<file path="src/rtl/op8_identifier.sv">
// Identifies which of the eight two-input logic functions a connected unit implements
// by sweeping all (A,B) vectors, capturing the 4-bit truth table and decoding it.
module op8_identifier #(
  parameter int SETTLE_CYCLES = 2,
  parameter int CNT_W         = 4
) (
  input  logic       CLK,
  input  logic       RST_N,
  input  logic       start,
  input  logic       abort,
  input  logic       op_out,
  output logic       drive_a,
  output logic       drive_b,
  output logic       busy,
  output logic       done,
  output logic [3:0] truth,
  output logic [2:0] op_sel,
  output logic       valid,
  output logic       unknown
);

  typedef enum logic [1:0] {
    IDLE   = 2'd0,
    DRIVE  = 2'd1,
    DECODE = 2'd2,
    DONE   = 2'd3
  } state_t;

  localparam logic [CNT_W-1:0] CNT_LAST = CNT_W'(SETTLE_CYCLES - 1);

  // Returns {match, select}; a zero match bit means the table fits no function.
  function automatic logic [3:0] decode_truth(input logic [3:0] t);
    case (t)
      4'h6:    return {1'b1, 3'b000};
      4'h8:    return {1'b1, 3'b001};
      4'hE:    return {1'b1, 3'b010};
      4'h7:    return {1'b1, 3'b011};
      4'h1:    return {1'b1, 3'b100};
      4'h3:    return {1'b1, 3'b101};
      4'h5:    return {1'b1, 3'b110};
      4'h9:    return {1'b1, 3'b111};
      default: return 4'b0000;
    endcase
  endfunction

  state_t           state_r, state_s;
  logic [1:0]       idx_r, idx_s;
  logic [CNT_W-1:0] cnt_r, cnt_s;
  logic [3:0]       truth_r, truth_s;
  logic [2:0]       op_sel_r, op_sel_s;
  logic             valid_r, valid_s;
  logic             unknown_r, unknown_s;
  logic             drive_a_r, drive_a_s;
  logic             drive_b_r, drive_b_s;
  logic             busy_r, busy_s;
  logic             done_r, done_s;
  logic [3:0]       dec_s;

  assign dec_s = decode_truth(truth_r);

  // Next-state and next-output logic; every output is registered from these values.
  always_comb begin
    state_s   = state_r;
    idx_s     = idx_r;
    cnt_s     = cnt_r;
    truth_s   = truth_r;
    op_sel_s  = op_sel_r;
    valid_s   = valid_r;
    unknown_s = unknown_r;
    drive_a_s = 1'b0;
    drive_b_s = 1'b0;
    busy_s    = 1'b0;
    done_s    = 1'b0;
    if (abort) begin
      state_s   = IDLE;
      idx_s     = 2'd0;
      cnt_s     = '0;
      truth_s   = 4'h0;
      op_sel_s  = 3'b000;
      valid_s   = 1'b0;
      unknown_s = 1'b0;
    end else begin
      case (state_r)
        IDLE: begin
          if (start) begin
            state_s   = DRIVE;
            idx_s     = 2'd0;
            cnt_s     = '0;
            truth_s   = 4'h0;
            op_sel_s  = 3'b000;
            valid_s   = 1'b0;
            unknown_s = 1'b0;
            busy_s    = 1'b1;
          end else begin
            state_s = IDLE;
          end
        end
        DRIVE: begin
          busy_s = 1'b1;
          if (cnt_r == CNT_LAST) begin
            truth_s[idx_r] = op_out;
            cnt_s          = '0;
            idx_s          = idx_r + 2'd1;
            // Present the next vector on the same edge the current one is sampled.
            if (idx_r == 2'd3) begin
              state_s = DECODE;
            end else begin
              drive_a_s = idx_s[1];
              drive_b_s = idx_s[0];
            end
          end else begin
            cnt_s     = cnt_r + CNT_W'(1);
            drive_a_s = idx_r[1];
            drive_b_s = idx_r[0];
          end
        end
        DECODE: begin
          op_sel_s  = dec_s[2:0];
          valid_s   = dec_s[3];
          unknown_s = ~dec_s[3];
          done_s    = 1'b1;
          state_s   = DONE;
        end
        DONE: begin
          state_s = IDLE;
        end
        default: begin
          state_s = IDLE;
        end
      endcase
    end
  end

  // State and output registers.
  always_ff @(posedge CLK or negedge RST_N) begin
    if (!RST_N) begin
      state_r   <= IDLE;
      idx_r     <= 2'd0;
      cnt_r     <= '0;
      truth_r   <= 4'h0;
      op_sel_r  <= 3'b000;
      valid_r   <= 1'b0;
      unknown_r <= 1'b0;
      drive_a_r <= 1'b0;
      drive_b_r <= 1'b0;
      busy_r    <= 1'b0;
      done_r    <= 1'b0;
    end else begin
      state_r   <= state_s;
      idx_r     <= idx_s;
      cnt_r     <= cnt_s;
      truth_r   <= truth_s;
      op_sel_r  <= op_sel_s;
      valid_r   <= valid_s;
      unknown_r <= unknown_s;
      drive_a_r <= drive_a_s;
      drive_b_r <= drive_b_s;
      busy_r    <= busy_s;
      done_r    <= done_s;
    end
  end

  assign drive_a = drive_a_r;
  assign drive_b = drive_b_r;
  assign busy    = busy_r;
  assign done    = done_r;
  assign truth   = truth_r;
  assign op_sel  = op_sel_r;
  assign valid   = valid_r;
  assign unknown = unknown_r;

endmodule
</file>
<file path="config.mk">
export PLATFORM = ihp-sg13g2
export DESIGN_NAME = op8_identifier
export DESIGN_NICKNAME = d
export VERILOG_FILES = /design/src/rtl/op8_identifier.sv
export SDC_FILE = /design/constraint.sdc
export NUM_CORES = 1
export LEC_CHECK = 0
export BUFFER_PORTS_ARGS = -buffer_cell sg13g2_buf_2
export CAP_MARGIN = 10
export CORE_AREA = 22 22 85 88
export DETAILED_ROUTE_END_ITERATION = 12
export DIE_AREA = 0 0 107 110
export PLACE_DENSITY = 0.77
export REMOVE_ABC_BUFFERS = 1
export SETUP_SLACK_MARGIN = 0.05
export SLEW_MARGIN = 5
export SYNTH_ARGS = -nofsm -noshare
export SYNTH_HDL_FRONTEND = slang
export SYNTH_SLANG_ARGS = --single-unit
</file>
<file path="constraint.sdc">
create_clock -name CLK -period 2.34 [get_ports CLK]
set_input_delay 0.468 -clock CLK [delete_from_list [all_inputs] [get_ports CLK]]
set_output_delay 0.468 -clock CLK [all_outputs]
set_load 0.005 [all_outputs]
</file>
<file path="ihp-sg13g2_excerpts/config.mk">
# Some lines of ihp-sg13g2/config.mk
# The design's config.mk overrides what is set with ?=.
export DONT_USE_CELLS += \
sg13g2_lgcp_1 \
sg13g2_sighold \
sg13g2_slgcp_1 \
sg13g2_dfrbp_2
export MIN_ROUTING_LAYER    ?= Metal2
export MAX_ROUTING_LAYER    ?= Metal5
</file>
<file path="ihp-sg13g2_excerpts/tech.lef">
# Some lines of ihp-sg13g2/lef/sg13g2_tech.lef
LAYER Metal1
  TYPE ROUTING ;
  DIRECTION HORIZONTAL ;
  PITCH 0.42 ;
  WIDTH 0.16 ;
END Metal1
LAYER Metal2
  TYPE ROUTING ;
  DIRECTION VERTICAL ;
  PITCH 0.48 ;
  WIDTH 0.20 ;
END Metal2
LAYER Metal3
  TYPE ROUTING ;
  DIRECTION HORIZONTAL ;
  PITCH 0.42 ;
  WIDTH 0.20 ;
END Metal3
LAYER Metal4
  TYPE ROUTING ;
  DIRECTION VERTICAL ;
  PITCH 0.48 ;
  WIDTH 0.20 ;
END Metal4
LAYER Metal5
  TYPE ROUTING ;
  DIRECTION HORIZONTAL ;
  PITCH 0.42 ;
  WIDTH 0.20 ;
END Metal5
# Some lines of ihp-sg13g2/lef/sg13g2_stdcell.lef
SITE CoreSite
  CLASS CORE ;
  SIZE 0.48 BY 3.78 ;
END CoreSite
</file>
<file path="ihp-sg13g2_excerpts/setRC.tcl">
# Some lines of ihp-sg13g2/setRC.tcl
# kohm/um and pF/um, for estimates until the routed wires are extracted.
set_layer_rc -layer Metal2 -resistance 2.53519E-03 -capacitance 1.69121E-04
set_layer_rc -layer Metal3 -resistance 1.54329E-03 -capacitance 1.82832E-04
set_layer_rc -layer Metal4 -resistance 6.31424E-04 -capacitance 1.66454E-04
set_layer_rc -layer Metal5 -resistance 6.84051E-04 -capacitance 8.57431E-05
set_wire_rc -signal -resistance 2.07259E-03 -capacitance 1.73072E-04
set_wire_rc -clock -resistance 2.48603E-03 -capacitance 1.44812E-04
</file>
<file path="ihp-sg13g2_excerpts/cells.lib">
/* An excerpt, not the whole library; the values are those that the flow read. Cells: for some kinds
   of gate, the type with the most instances after synthesis (run 1). It also covers part of the
   worst setup path after layout (run 1). Some of that path's arcs have their delay table, with only
   the index points near the path's slews and loads. Of an arc's conditions, only those that set its
   delay on the path are kept. Other cells, attributes and tables are omitted. */
/* ihp-sg13g2/lib/sg13g2_stdcell_typ_1p20V_25C.lib */
library (sg13g2_stdcell_typ_1p20V_25C) {
  delay_model : table_lookup;
  capacitive_load_unit (1,pf);
  leakage_power_unit : "1pW";
  time_unit : "1ns";
  voltage_unit : "1V";
  input_threshold_pct_fall : 50;
  input_threshold_pct_rise : 50;
  nom_temperature : 25;
  nom_voltage : 1.2;
  output_threshold_pct_fall : 50;
  output_threshold_pct_rise : 50;
  slew_lower_threshold_pct_fall : 20;
  slew_lower_threshold_pct_rise : 20;
  slew_upper_threshold_pct_fall : 80;
  slew_upper_threshold_pct_rise : 80;
  operating_conditions (sg13g2_stdcell_typ_1p20V_25C) {
    process : 1;
    temperature : 25;
    voltage : 1.2;
  }
  lu_table_template (TIMING_DELAY_7x7ds1) {
    variable_1 : input_net_transition;
    variable_2 : total_output_net_capacitance;
  }
  cell (sg13g2_a21o_1) {
    area : 12.7008;
    pin (X) {
      direction : "output";
      function : "((A1*A2)+B1)";
      timing () {
        related_pin : "A2";
        timing_sense : positive_unate;
        timing_type : combinational;
        when : "!B1";
        cell_rise (TIMING_DELAY_7x7ds1) {
          index_1 ("0.0186, 0.0966");
          index_2 ("0.001, 0.0234");
          values ( \
            "0.0846909, 0.155278", \
            "0.117911, 0.188922" \
          );
        }
      }
      timing () {
        related_pin : "B1";
        timing_sense : positive_unate;
        timing_type : combinational;
        when : "(A1 * !A2)";
        cell_rise (TIMING_DELAY_7x7ds1) {
          index_1 ("0.0186, 0.0966, 0.174");
          index_2 ("0.001, 0.0234");
          values ( \
            "0.0528939, 0.119182", \
            "0.0869486, 0.154797", \
            "0.1082, 0.178382" \
          );
        }
      }
    }
    pin (A1) {
      direction : "input";
      capacitance : 0.00271758;
    }
    pin (A2) {
      direction : "input";
      capacitance : 0.00280734;
    }
    pin (B1) {
      direction : "input";
      capacitance : 0.00263163;
    }
  }
  cell (sg13g2_a21oi_1) {
    area : 9.072;
    cell_leakage_power : 114.477;
    pin (Y) {
      direction : "output";
      function : "!((A1*A2)+B1)";
      timing () {
        related_pin : "A2";
        timing_sense : negative_unate;
        timing_type : combinational;
        cell_rise (TIMING_DELAY_7x7ds1) {
          index_1 ("0.0186, 0.0966, 0.174");
          index_2 ("0.001, 0.0234");
          values ( \
            "0.0549455, 0.186451", \
            "0.0831245, 0.219637", \
            "0.100136, 0.247476" \
          );
        }
      }
    }
    pin (A1) {
      direction : "input";
      capacitance : 0.00301392;
    }
    pin (A2) {
      direction : "input";
      capacitance : 0.00304949;
    }
    pin (B1) {
      direction : "input";
      capacitance : 0.00287829;
    }
  }
  cell (sg13g2_buf_1) {
    area : 7.2576;
    pin (X) {
      direction : "output";
      function : "A";
      timing () {
        related_pin : "A";
        timing_sense : positive_unate;
        timing_type : combinational;
        cell_rise (TIMING_DELAY_7x7ds1) {
          index_1 ("0.0966, 0.174");
          index_2 ("0.0234, 0.039, 0.0648");
          values ( \
            "0.149228, 0.192875, 0.26469", \
            "0.170779, 0.214343, 0.286279" \
          );
        }
      }
    }
    pin (A) {
      direction : "input";
      capacitance : 0.00226339;
    }
  }
  cell (sg13g2_buf_2) {
    area : 9.072;
    pin (X) {
      direction : "output";
      function : "A";
      timing () {
        related_pin : "A";
        timing_sense : positive_unate;
        timing_type : combinational;
        cell_fall (TIMING_DELAY_7x7ds1) {
          index_1 ("0.0186, 0.0966");
          index_2 ("0.001, 0.0468");
          values ( \
            "0.0610477, 0.122568", \
            "0.0973287, 0.160149" \
          );
        }
      }
    }
    pin (A) {
      direction : "input";
      capacitance : 0.00261926;
    }
  }
  cell (sg13g2_dfrbpq_1) {
    area : 48.9888;
    cell_leakage_power : 510.516;
    pin (Q) {
      direction : "output";
      function : "IQ";
    }
    pin (CLK) {
      direction : "input";
      capacitance : 0.00276968;
    }
    pin (D) {
      direction : "input";
      capacitance : 0.00141962;
    }
    pin (RESET_B) {
      direction : "input";
      capacitance : 0.00508666;
    }
    ff (IQ,IQN) {
      clear : "RESET_B'";
      clocked_on : "CLK";
      next_state : "D";
    }
  }
  cell (sg13g2_nand2_1) {
    area : 7.2576;
    cell_leakage_power : 81.2456;
    pin (Y) {
      direction : "output";
      function : "!(A*B)";
    }
    pin (A) {
      direction : "input";
      capacitance : 0.00288593;
    }
    pin (B) {
      direction : "input";
      capacitance : 0.00297812;
    }
  }
  cell (sg13g2_o21ai_1) {
    area : 9.072;
    cell_leakage_power : 126.64;
    pin (Y) {
      direction : "output";
      function : "!((A1+A2)*B1)";
    }
    pin (A1) {
      direction : "input";
      capacitance : 0.00337155;
    }
    pin (A2) {
      direction : "input";
      capacitance : 0.0033406;
    }
    pin (B1) {
      direction : "input";
      capacitance : 0.00320963;
    }
  }
  cell (sg13g2_or2_1) {
    area : 9.072;
    pin (X) {
      direction : "output";
      function : "(A+B)";
      timing () {
        related_pin : "B";
        timing_sense : positive_unate;
        timing_type : combinational;
        cell_fall (TIMING_DELAY_7x7ds1) {
          index_1 ("0.0186, 0.0966");
          index_2 ("0.001, 0.0234, 0.039");
          values ( \
            "0.0860163, 0.150795, 0.186651", \
            "0.117977, 0.183621, 0.219802" \
          );
        }
      }
    }
    pin (A) {
      direction : "input";
      capacitance : 0.00246875;
    }
    pin (B) {
      direction : "input";
      capacitance : 0.00229712;
    }
  }
}
</file>
# Word level (Yosys, flattened, before mapping)
# Memory sizes are Yosys's and may differ from the RTL's.
# Index checks and enable logic that the tools add are counted.
[word_totals]
regBits = 21
rom_bits = 64
inputBits = 5
output_inout_bits = 13
elab_cells = 73
n_memories = 1
[memory_table]
columns = ["name", "depth", "word_bits", "read_ports", "rd_clocked_by_memory_dff", "wr", "line", "rtl"]
rows = [
  ["(no name shown)", 16, 4, 1, 0, 0, "33", "case (t)"],
]
[classes]
addsub = 2
n_lt_le_gt_ge = 2
n_eq_ne = 8
n_mux = 40
bitwise_logic = 1
n_reduce_logical = 8
[ops]
columns = ["cell", "count"]
rows = [
  ["two-way mux 4 bit", 5],
  ["two-way mux 1 bit", 17],
  ["one-hot mux 4 bit (2 select lines)", 2],
  ["two-way mux 2 bit", 6],
  ["!= test 3 bit (second input constant)", 3],
  ["one-hot mux 2 bit (4 select lines)", 1],
  ["== test 2 bit (second input constant)", 3],
  ["two-way mux 3 bit", 2],
  ["one-hot mux 1 bit (2 select lines)", 3],
  ["one-hot mux 3 bit (2 select lines)", 1],
  ["AND reduction 2 bit", 3],
  ["nonzero test 3 bit", 2],
  ["adder 4 x 1 -> 4 bit (second input constant)", 1],
  ["bitwise mux 4 bit", 1],
  ["== test 4 x 1 -> 1 bit (second input constant)", 1],
  ["one-hot mux 2 bit (2 select lines)", 1],
  ["less-than comparator 2 x 3 -> 1 bit (second input constant)", 1],
  ["AND reduction 3 bit", 1],
  ["adder 2 x 1 -> 2 bit (second input constant)", 1],
  ["demux 1 bit (select 2 bit)", 1],
  ["== test 2 x 1 -> 1 bit (second input constant)", 1],
  ["greater-or-equal comparator 2 x 1 -> 1 bit (second input constant)", 1],
  ["logical NOT 2 bit", 1],
  ["logical AND 1 bit", 1],
  ["NOT 1 bit", 1],
]

# Logic depth before layout (Yosys ltp)
# Gate-level depths: netlist (run 1).
[depth]
ltp_word = 8
depth_mapped = 5

# Least setup slack after synthesis (run 1)
# No wires, ideal clock.
[synth_timing]
path_type = "input -> register"
startpoint = "in start"
endpoint = "reg truth_r[1] (netlist: truth[1])"
setup_time_ns = 0.117
arrival_time_ns = 0.944
slack_ns = 1.279
path_stages = 5
n_path_buf = 1
path_cell_list = "or2_1 > a21oi_1 > buf_2 > a21o_1 > a21o_1"
[synth_via]
elab_chain_cells = 2
[synth_lines]
columns = ["item", "line", "rtl"]
rows = [
  ["start, declared", "9", "input logic start,"],
  ["!= test 3 bit (no line)", "n/a", ""],
  ["AND reduction 3 bit (no line)", "n/a", ""],
  ["end signal, assigned", "152", "truth_r <= truth_s;"],
  ["end, declared", "49", "logic [3:0] truth_r, truth_s;"],
]
# No other way between the ends.
# A chain may end at the register's enable or synchronous reset.

# Worst setup path after layout (run 1)
# Ends and elaborated chain as after synthesis.

# Cells and area after synthesis (run 1), for the excerpt's cell types
[synth_cells_by_type]
columns = ["lib_cell", "count", "total_area_um2"]
rows = [
  ["dfrbpq_1", 21, 1028.8],
  ["nand2_1", 15, 108.9],
  ["a21oi_1", 11, 99.8],
  ["o21ai_1", 11, 99.8],
  ["a21o_1", 6, 76.2],
  ["or2_1", 2, 18.1],
  ["buf_2", 1, 9.1],
  ["other types (19)", 48, 457.2],
  ["total", 115, 1897.8],
]

# Slew, load and delay along the final worst setup path (run 1)
# Extracted parasitics: loads include the wires, and delays are computed at the effective capacitance, not at the whole load.
[layout_path_start]
path_type = "input -> register"
port_arrival_ns = 0.4680
[layout_arcs]
columns = ["lib_cell", "pins", "edges", "input_wire_delay_ns", "in_slew_ns", "load_cap_pF", "arc_delay_ns"]
rows = [
  ["buf_2", "A->X", "fall->fall", 0.0000, 0.0001, 0.0083, 0.0621],
  ["or2_1", "B->X", "fall->fall", 0.0001, 0.0249, 0.0066, 0.1049],
  ["a21oi_1", "A2->Y", "fall->rise", 0.0000, 0.0376, 0.0153, 0.1464],
  ["buf_1", "A->X", "rise->rise", 0.0001, 0.1494, 0.0403, 0.2110],
  ["a21o_1", "B1->X", "rise->rise", 0.0006, 0.1698, 0.0038, 0.1159],
  ["a21o_1", "A2->X", "rise->rise", 0.0000, 0.0344, 0.0042, 0.1016],
]
[layout_path_end]
arrival_time_ns = 1.2108
t_required_ns = 2.4290
slack_ns = 1.2182

==> impl_summary.log, run 1 <==
[metrics] critical path startpoint category: primary input
[metrics] total clock buffers created by CTS: 5
[metrics] Sequential Area: between 1000 and 1500 um^2
[metrics] # diodes: 0
[metrics] wire length after detailed routing: 3440 um
[metrics] violation count after the first detailed-route iteration: 73
[metrics] total overflow reported by the global router: 0
[metrics] IO Pins: 18
[metrics] post-synthesis instance total: roughly 120
[metrics] distinct cell type count after synthesis: 26
[metrics] first-pass GRT wire length: roughly 5600 um
[metrics] Worst Max-Slew Pin Slew: between 0.2 and 0.3 ns
[metrics] Slowest-stage cell, CP: sg13g2_buf_1
[metrics] Setup violations, final: 0
[metrics] source-to-sink clock delay at the later pin of the worst-skew pair: 0.20 ns
[metrics] arrival time worst endpoint: roughly 1.2 ns
[metrics] Final GP Congestion: 0.464
[metrics] RR Startpoint: state_r[1]
[metrics] floorplan die width: around 110 um
[metrics] Post-DRT Antenna Nets: 0
[metrics] crit path buf inv count: 2
[metrics] total number of nets in the final design: ~150
[metrics] initial cell density of the core: 0.470
[metrics] count of pins over their slew limit: 0
[metrics] number of global-route vias before repair: 903
[metrics] # clock sinks: 21
[metrics] Period Utilization, post-route: 0.479
[metrics] portion of synthesized cell area occupied by the leading cell type: 0.542
[metrics] warnings from Yosys: 1
[metrics] leakage dissipation: 127 nW
[metrics] HPWL after detailed placement: between 2000 and 3000 um
[metrics] Clock Skews: between 0.005 and 0.006 ns
[metrics] standard-cell row count: 17
[metrics] WL Metal2: about 1900 um
[metrics] power density over the cells: 320 nW/um^2
[metrics] final cell area excluding filler cells: roughly 2100 um^2
[metrics] most instantiated flip-flop cell in the synthesis netlist: sg13g2_dfrbpq_1
[metrics] most frequent cells in the layout: sg13g2_buf_2 (22), sg13g2_dfrbpq_1 (21), sg13g2_nand2_1 (15)
[metrics] final hold slack: between 0.2 and 0.3 ns
[metrics] flop2flop setup slack: about 1.3 ns
[metrics] dpl ws: 1.05 ns
[metrics] floorplan die area: around 12,000 um^2
[metrics] CTS tree: built
[metrics] number of maximum-capacitance constraint violations: 0
[metrics] Worst Min Path Start: op_sel[0]
[metrics] PnR worst setup slack: 1.22 ns
[metrics] sequential share of the synthesized area: 0.542
[metrics] share of cells above drive strength 1: 0.181
[metrics] count of port buffers added during placement: 17
[metrics] highest achievable clock rate: between 800 and 900 MHz
[metrics] combined area of all synthesized cells: around 1900 um^2
[metrics] gate family responsible for the most delay along the worst path: compound AO/OA/AOI/OAI gates
[metrics] critical path capture point type: flip-flop
[metrics] final hold violation count: 0
[metrics] clock slew at reported path FFs: 0.07 ns
[metrics] cell occurring most often along the worst timing path: sg13g2_a21o_1
[metrics] unrepaired setup endpoints after global routing: false
[metrics] cells along the critical path: buf_2 -> or2_1 -> a21oi_1 -> buf_1 -> a21o_1 -> a21o_1
[metrics] Wirelength per Cell: between 20 and 25 um
[metrics] largest fanout on the critical path: 8
[metrics] Worst Path Class, Setup: in -> reg
[metrics] final routed DRC violation total: 0
[metrics] Pre-Repair DR Iteration Count: 4
[metrics] Clock Tree Root: sg13g2_buf_2
[metrics] die boundary height: 110 um
[metrics] detail-routed via count per cell: 6.49
[metrics] total of cells resized after clock tree synthesis: 0
[metrics] cell taking the most area after synthesis: sg13g2_dfrbpq_1
[metrics] normalized max-slew margin: 0.887
[metrics] via total after detailed routing: between 900 and 1k
[metrics] Avg Cell Area, Syn: ~17 um^2
[metrics] # fillers: ~240
[metrics] level count of the clock H-tree: 2
[metrics] count of buffers added by post-CTS timing repair for setup: 0
[metrics] area growth from synthesis to final layout: 12.8%
[metrics] GRT Total Usage: 0.0442
[metrics] largest net degree at the start of global routing: 9
[metrics] maximum number of buffers from clock root to sink: 2
[metrics] area of the multi-input gates: ~810 um^2
[metrics] most common cell after layout, fill and taps aside: sg13g2_buf_2
[metrics] CP peak stage delay: ~0.21 ns
[metrics] routed wl Metal3: around 1400 um
[metrics] Tmin final: ~1.1 ns
[metrics] pins over their fanout limit: 0
[metrics] Placeable Area: slightly above 4000 um^2
[metrics] placed standard-cell area: ~2100 um^2
[metrics] Post-Route Setup TNS: 0 ns
[metrics] count of hold buffers inserted by post-cts repair: 0
[metrics] Peak VDD IR: roughly 1.1 mV
[metrics] Critical Path Start: start
[metrics] outcome: completed
[metrics] wire length on Metal4: approximately 180 um
[metrics] flops & latches, synth: 21
[metrics] classification of the worst-slack hold path: reg -> reg
[metrics] synth top area cells: sg13g2_dfrbpq_1 (54%), sg13g2_nand2_1 (5.7%), sg13g2_a21oi_1 (5.3%)
[metrics] well tap count: 0
[metrics] antenna violations before repair: 0
[metrics] data required time at the worst endpoint: about 2.4 ns
area by class of cell:
cell class,count,share of cell area
multi-input cells,84,0.379
inverters,9,0.0229
repair buffers,22,0.0890
clock inverters,3,0.00763
clock buffers,5,0.0212
flip-flops and latches,21,0.481
stage by stage:
stage,instances,utilization,total power [mW]
2_1_floorplan,114,-,0.546
3_3_place_gp,136,0.515,0.563
3_5_place_dp,136,0.515,0.566
4_1_cts,144,0.530,0.688
5_1_grt,144,0.530,0.709
6_report,144,0.530,0.686
cells in the mapped netlist (2+ instances only):
| cell type | instances |
|---|---|
| sg13g2_nand2_1 | 15 |
| sg13g2_a22oi_1 | 2 |
| sg13g2_a21oi_1 | 11 |
| sg13g2_nor2_2 | 2 |
| sg13g2_nor2_1 | 3 |
| sg13g2_nor3_1 | 5 |
| sg13g2_o21ai_1 | 11 |
| sg13g2_or2_1 | 2 |
| sg13g2_and2_1 | 3 |
| sg13g2_nand4_1 | 5 |
| sg13g2_nand3_1 | 5 |
| sg13g2_dfrbpq_1 | 21 |
| sg13g2_inv_1 | 9 |
| sg13g2_nand2b_1 | 3 |
| sg13g2_nor4_1 | 2 |
| sg13g2_a21o_1 | 6 |
power breakdown:
part	switching [mW]	internal, mW
sequential	0.0118	0.498
combinational	0.0273	0.0190
clock	0.0831	0.0467
total	0.122	0.564
cells by family after synthesis:
logic type | share of synthesized area
compound gates | 0.157
xor+xnor | 0.00765
buf+inv | 0.0306
flops | 0.542
mux | 0.00956
simple gates | 0.253
worst register-to-register path, stage delays in order (launching register included):
cell	delay (ns)
sg13g2_dfrbpq_1	0.27
sg13g2_inv_1	0.10
sg13g2_a21oi_1	0.15
sg13g2_buf_1	0.21
sg13g2_a21o_1	0.12
sg13g2_a21o_1	0.10
metal layers:
| metal | GRT usage | vias to the layer above | share of wire |
|---|---|---|---|
| Metal1 | - | 479 | - |
| Metal2 | 0.119 | 414 | 0.55 |
| Metal3 | 0.0637 | 39 | 0.40 |
| Metal4 | 0 | 2 | 0.052 |
| Metal5 | 0 | - | 0.0015 |
state kept, by name (all words and copies together) (netlist names):
| signal | count |
|---|---|
| busy | 1 |
| cnt_r | 4 |
| done | 1 |
| drive_a | 1 |
| drive_b | 1 |
| idx_r | 2 |
| op_sel | 3 |
| state_r | 2 |
| truth | 4 |
| unknown | 1 |
| valid | 1 |
path summary, 6_finish.rpt:
kind	depth (start not counted)	endpoint
min in group asynchronous	1	idx_r[0]
worst min register to register	2	op_sel[0]
worst max register to register	5	truth[1]
worst min-delay path	2	op_sel[0]
max in group asynchronous	3	busy
worst max-delay path	6	truth[1]
(Power assumes the default switching activity.)
==> inputs of run 2 (changes only) <==
Settings changed: ABC_AREA from default to 1, PLACE_DENSITY 0.77 to 0.79.
Clock period 2.34 ns to 0.9 ns, I/O delays scaled along.
==> impl_summary.log, run 2 <==
[metrics] most frequent cells in the layout: sg13g2_buf_2 (28), sg13g2_nand2_1 (26), sg13g2_dfrbpq_1 (19)
[metrics] # diodes: 0 (unchanged)
[metrics] die boundary height: 110 um (unchanged)
[metrics] GRT Total Usage: 0.0439 (-0.000270)
[metrics] Period Utilization, post-route: 1.02
[metrics] Finished Layout Cells: 177 (+23%)
[metrics] antenna violations before repair: 0 (unchanged)
[metrics] source-to-sink clock delay at the later pin of the worst-skew pair: 0.20 ns (about the same)
[metrics] HPWL after detailed placement: 2620 um (-0.80%)
[metrics] Placeable Area: 4040 um^2 (unchanged)
[metrics] violated checks: negative setup slack
[metrics] pins over their fanout limit: 0 (unchanged)
[metrics] Sequential Area: 1030 um^2 (+0.35%)
[metrics] most common cell after layout, fill and taps aside: sg13g2_buf_2
[metrics] critical path startpoint category: flip-flop
[metrics] final hold violation count: 0 (unchanged)
[metrics] critical path capture point type: flip-flop
[metrics] Worst Max-Slew Pin Slew: 0.207 ns (-0.0760 ns)
[metrics] Internal Power: 2.11 mW (+270%)
[metrics] classification of the worst-slack hold path: in -> reg
[metrics] Peak VDD IR: 20.0 mV (+1800%)
[metrics] Tmin final: 0.920 ns
[metrics] CP peak stage delay: 0.22 ns (about the same)
[metrics] Cells on Worst Hold Path: 3 (+1)
[metrics] CTS tree: built
[metrics] violation count after the first detailed-route iteration: 91 (+25%)
[metrics] sum of internal, switching and leakage power: 2.99 mW (+340%)
[metrics] most common library cells after synthesis: sg13g2_nand2_1 (37), sg13g2_dfrbpq_1 (21), sg13g2_inv_1 (15)
[metrics] flops & latches, synth: 21 (unchanged)
[metrics] standard-cell row count: 17 (unchanged)
[metrics] cells along the critical path: inv_4 -> nor3_2 -> buf_2 -> buf_1 -> buf_1 -> a21oi_1 -> a21oi_2
[metrics] total number of nets in the final design: 181 (+22%)
[metrics] unrepaired setup endpoints after global routing: true
[metrics] placed standard-cell area: 2140 um^2 (+3.1%)
[metrics] sequential share of the synthesized area: 0.550 (+0.00786)
[metrics] total overflow reported by the global router: 0 (unchanged)
[metrics] maximum number of buffers from clock root to sink: 2 (unchanged)
[metrics] clock network fraction of total power: 0.105 (-0.084)
[metrics] distinct cell type count after synthesis: 19 (-27%)
[metrics] Slowest-stage cell, CP: sg13g2_dfrbpq_2
[metrics] count of pins over their slew limit: 0 (unchanged)
[metrics] xor and xnor fraction of the mapped netlist area: 0.00776 (+0.000111)
[metrics] Setup violations, final: 6 (+6)
[metrics] count of port buffers added during placement: 17 (unchanged)
[metrics] Wirelength per Cell: 20.6 um (-14%)
[metrics] final hold slack: 0.174 ns (-0.121 ns)
[metrics] first-pass GRT wire length: 5520 um (-1.4%)
[metrics] floorplan die area: 11,800 um^2 (unchanged)
[metrics] cell occurring most often along the worst timing path: sg13g2_buf_1
[metrics] initial cell density of the core: 0.463 (-0.00674)
[metrics] # clock sinks: 21 (unchanged)
[metrics] Final GP Congestion: 0.464 (about the same)
[metrics] final cell area excluding filler cells: 2470 um^2 (+15%)
[metrics] worst-case reg-to-reg path depth: 7 (+2)
[metrics] PnR worst setup slack: -0.0205 ns (-1.24 ns)
[metrics] gate family responsible for the most delay along the worst path: buffers and inverters
[metrics] dpl ws: -0.0374 ns (-1.08 ns)
[metrics] net switching power: 880 uW (+620%)
[metrics] depth of the critical timing path with buffers and inverters included: 7 (+1)
[metrics] # fillers: 212 (-11%)
[metrics] leakage dissipation: 113 nW (-11%)
[metrics] final routed DRC violation total: 0 (unchanged)
[metrics] fraction of the mapped netlist area in simple logic gates: 0.285 (+0.0318)
[metrics] normalized max-slew margin: 0.918 (+0.0303)
[metrics] number of maximum-capacitance constraint violations: 0 (unchanged)
[metrics] level count of the clock H-tree: 2 (unchanged)
[metrics] placed instance count: 158 (+16%)
[metrics] sequential group share of total power: 0.552 (-0.191)
[metrics] combined area of all synthesized cells: 1870 um^2 (-1.4%)
[metrics] Clock Tree Root: sg13g2_buf_2
[metrics] combinational family with the most area after synthesis: simple AND/OR/NAND/NOR gates
[metrics] most instantiated flip-flop cell in the synthesis netlist: sg13g2_dfrbpq_1
[metrics] floorplan die width: 107 um (unchanged)
[metrics] portion of synthesized cell area occupied by the leading cell type: 0.550 (+0.00786)
[metrics] Worst Path Class, Setup: reg -> reg
[metrics] warnings from Yosys: 1 (unchanged)
[metrics] wire length after detailed routing: 3640 um (+5.8%)
[metrics] power density over the cells: 1210 nW/um^2 (+280%)
[metrics] highest achievable clock rate: 1090 MHz
[metrics] area growth from synthesis to final layout: 31.8%
[metrics] largest net degree at the start of global routing: 9 (unchanged)
[metrics] Avg Cell Area, Syn: 15.0 um^2 (-9.3%)
[metrics] most frequent cell after synthesis: sg13g2_nand2_1
[metrics] via total after detailed routing: 994 (+6.4%)
[metrics] number of global-route vias before repair: 893 (-1.1%)
[metrics] well tap count: 0 (unchanged)
[metrics] total clock buffers created by CTS: 5 (unchanged)
[metrics] data required time at the worst endpoint: 0.98 ns (-1.45 ns)
[metrics] share of the synthesized area in compound gates (AO/OA/AOI/OAI): 0.0989 (-0.0578)
[metrics] outcome: finished, violations left
[metrics] crit path buf inv count: 4 (+2)
[metrics] synth top area cells: sg13g2_dfrbpq_1 (55%), sg13g2_nand2_1 (14%), sg13g2_o21ai_1 (4.8%)
[metrics] mux share of post-synthesis cell area: 0 (-0.00956)
[metrics] largest fanout on the critical path: 3 (-5)
[metrics] Switching Fraction: 0.295 (+0.117)
[metrics] Post-DRT Antenna Nets: 0 (unchanged)
[metrics] clock slew at reported path FFs: 0.07 ns (about the same)
[metrics] share of cells above drive strength 1: 0.379 (+0.198)
[metrics] detail-routed via count per cell: 5.62 (-13%)
[metrics] Clock Skews: 0.00734 ns (+0.00138 ns)
[metrics] arrival time worst endpoint: 1.00 ns (-0.21 ns)
[metrics] area of the multi-input gates: 826 um^2 (+1.8%)
[metrics] IO Pins: 18 (unchanged)
[metrics] cell taking the most area after synthesis: sg13g2_dfrbpq_1
[metrics] Combinational Power Share: 0.343 (+0.275)
[metrics] post-synthesis instance total: 125 (+8.7%)
[metrics] Pre-Repair DR Iteration Count: 4 (unchanged)
==> run 2: changes by cell type after synthesis, sizes merged, moves of 3 or more <==
cell    change
nand3       +4
inv         +8
a21o        -5
nand4       -3
nand2b      -4
nand2      +25
==> run 2: repair_timing <==
item / CTS / global route
endpoints found under the setup margin: 17 / 19
hold buffers: 0 / 0
setup buffers: 6 / 6
pin swaps: 9 / 11
gates cloned: 0 / 0
gates resized for setup: 19 / 21
==> run 2: final cells by class <==
type                            count  area share
Multi-Input combinational cell     86       0.335
Sequential cell                    21       0.419
Inverter                           17      0.0456
Clock buffer                        5      0.0184
Timing Repair Buffer               45       0.176
Clock inverter                      3     0.00662
==> run 2: layer usage <==
metal   vias to the layer above  routed length (um)  global-route usage  share of wire
Metal1                      526                   -                   -              -
Metal2                      424                2000               0.123           0.55
Metal3                       44                1400              0.0573           0.38
Metal4                        0                 249             0.00327          0.068
Metal5                        -                   0                   0              0
==> run 2: worst paths after layout <==
kind,startpoint,end,slack [ns]
hold reg to reg,op_sel[2],op_sel[2],0.30
setup / recovery,state_r[0],idx_r[0],-0.02
min in group asynchronous,RST_N,state_r[1],0.21
setup reg to reg,state_r[0],idx_r[0],-0.02
hold / removal,start,busy,0.17
max in group asynchronous,RST_N,busy,0.49
==> run 2: worst reg2reg max path, stage by stage (launching register included) <==
cell and delay (ns):
sg13g2_dfrbpq_2 0.22, sg13g2_inv_4 0.03, sg13g2_nor3_2 0.12, sg13g2_buf_2 0.14, sg13g2_buf_1 0.08, sg13g2_buf_1 0.06, sg13g2_a21oi_1 0.07, sg13g2_a21oi_2 0.07
==> run 2: kinds of logic (layout without fill, tap and decap cells) <==
family,after synthesis,after routing
buffers and inverters,18,70
and+or+nand+nor,65,65
DFF,21,21
xor gates and xnor gates,1,1
AOI/OAI and AO/OA,20,20
==> run 2: stage by stage <==
step,util,setup TNS [ns]
after global placement,0.531,0
after global routing,0.610,-0.559
after floorplan,-,-0.0121
final,0.610,-0.0528
after CTS,0.574,-0.000614
after detailed placement,0.531,-0.200
==> run 2: power by group through the flow <==
| stage | combinational (mW) | sequential (mW) | clock, mW |
|---|---|---|---|
| floorplan | 0.432 | 1.64 | 0 |
| global placement | 0.696 | 1.64 | 0 |
| detailed placement | 0.720 | 1.65 | 0 |
| CTS | 0.842 | 1.64 | 0.330 |
| global route | 1.13 | 1.66 | 0.362 |
| finish | 1.03 | 1.65 | 0.314 |
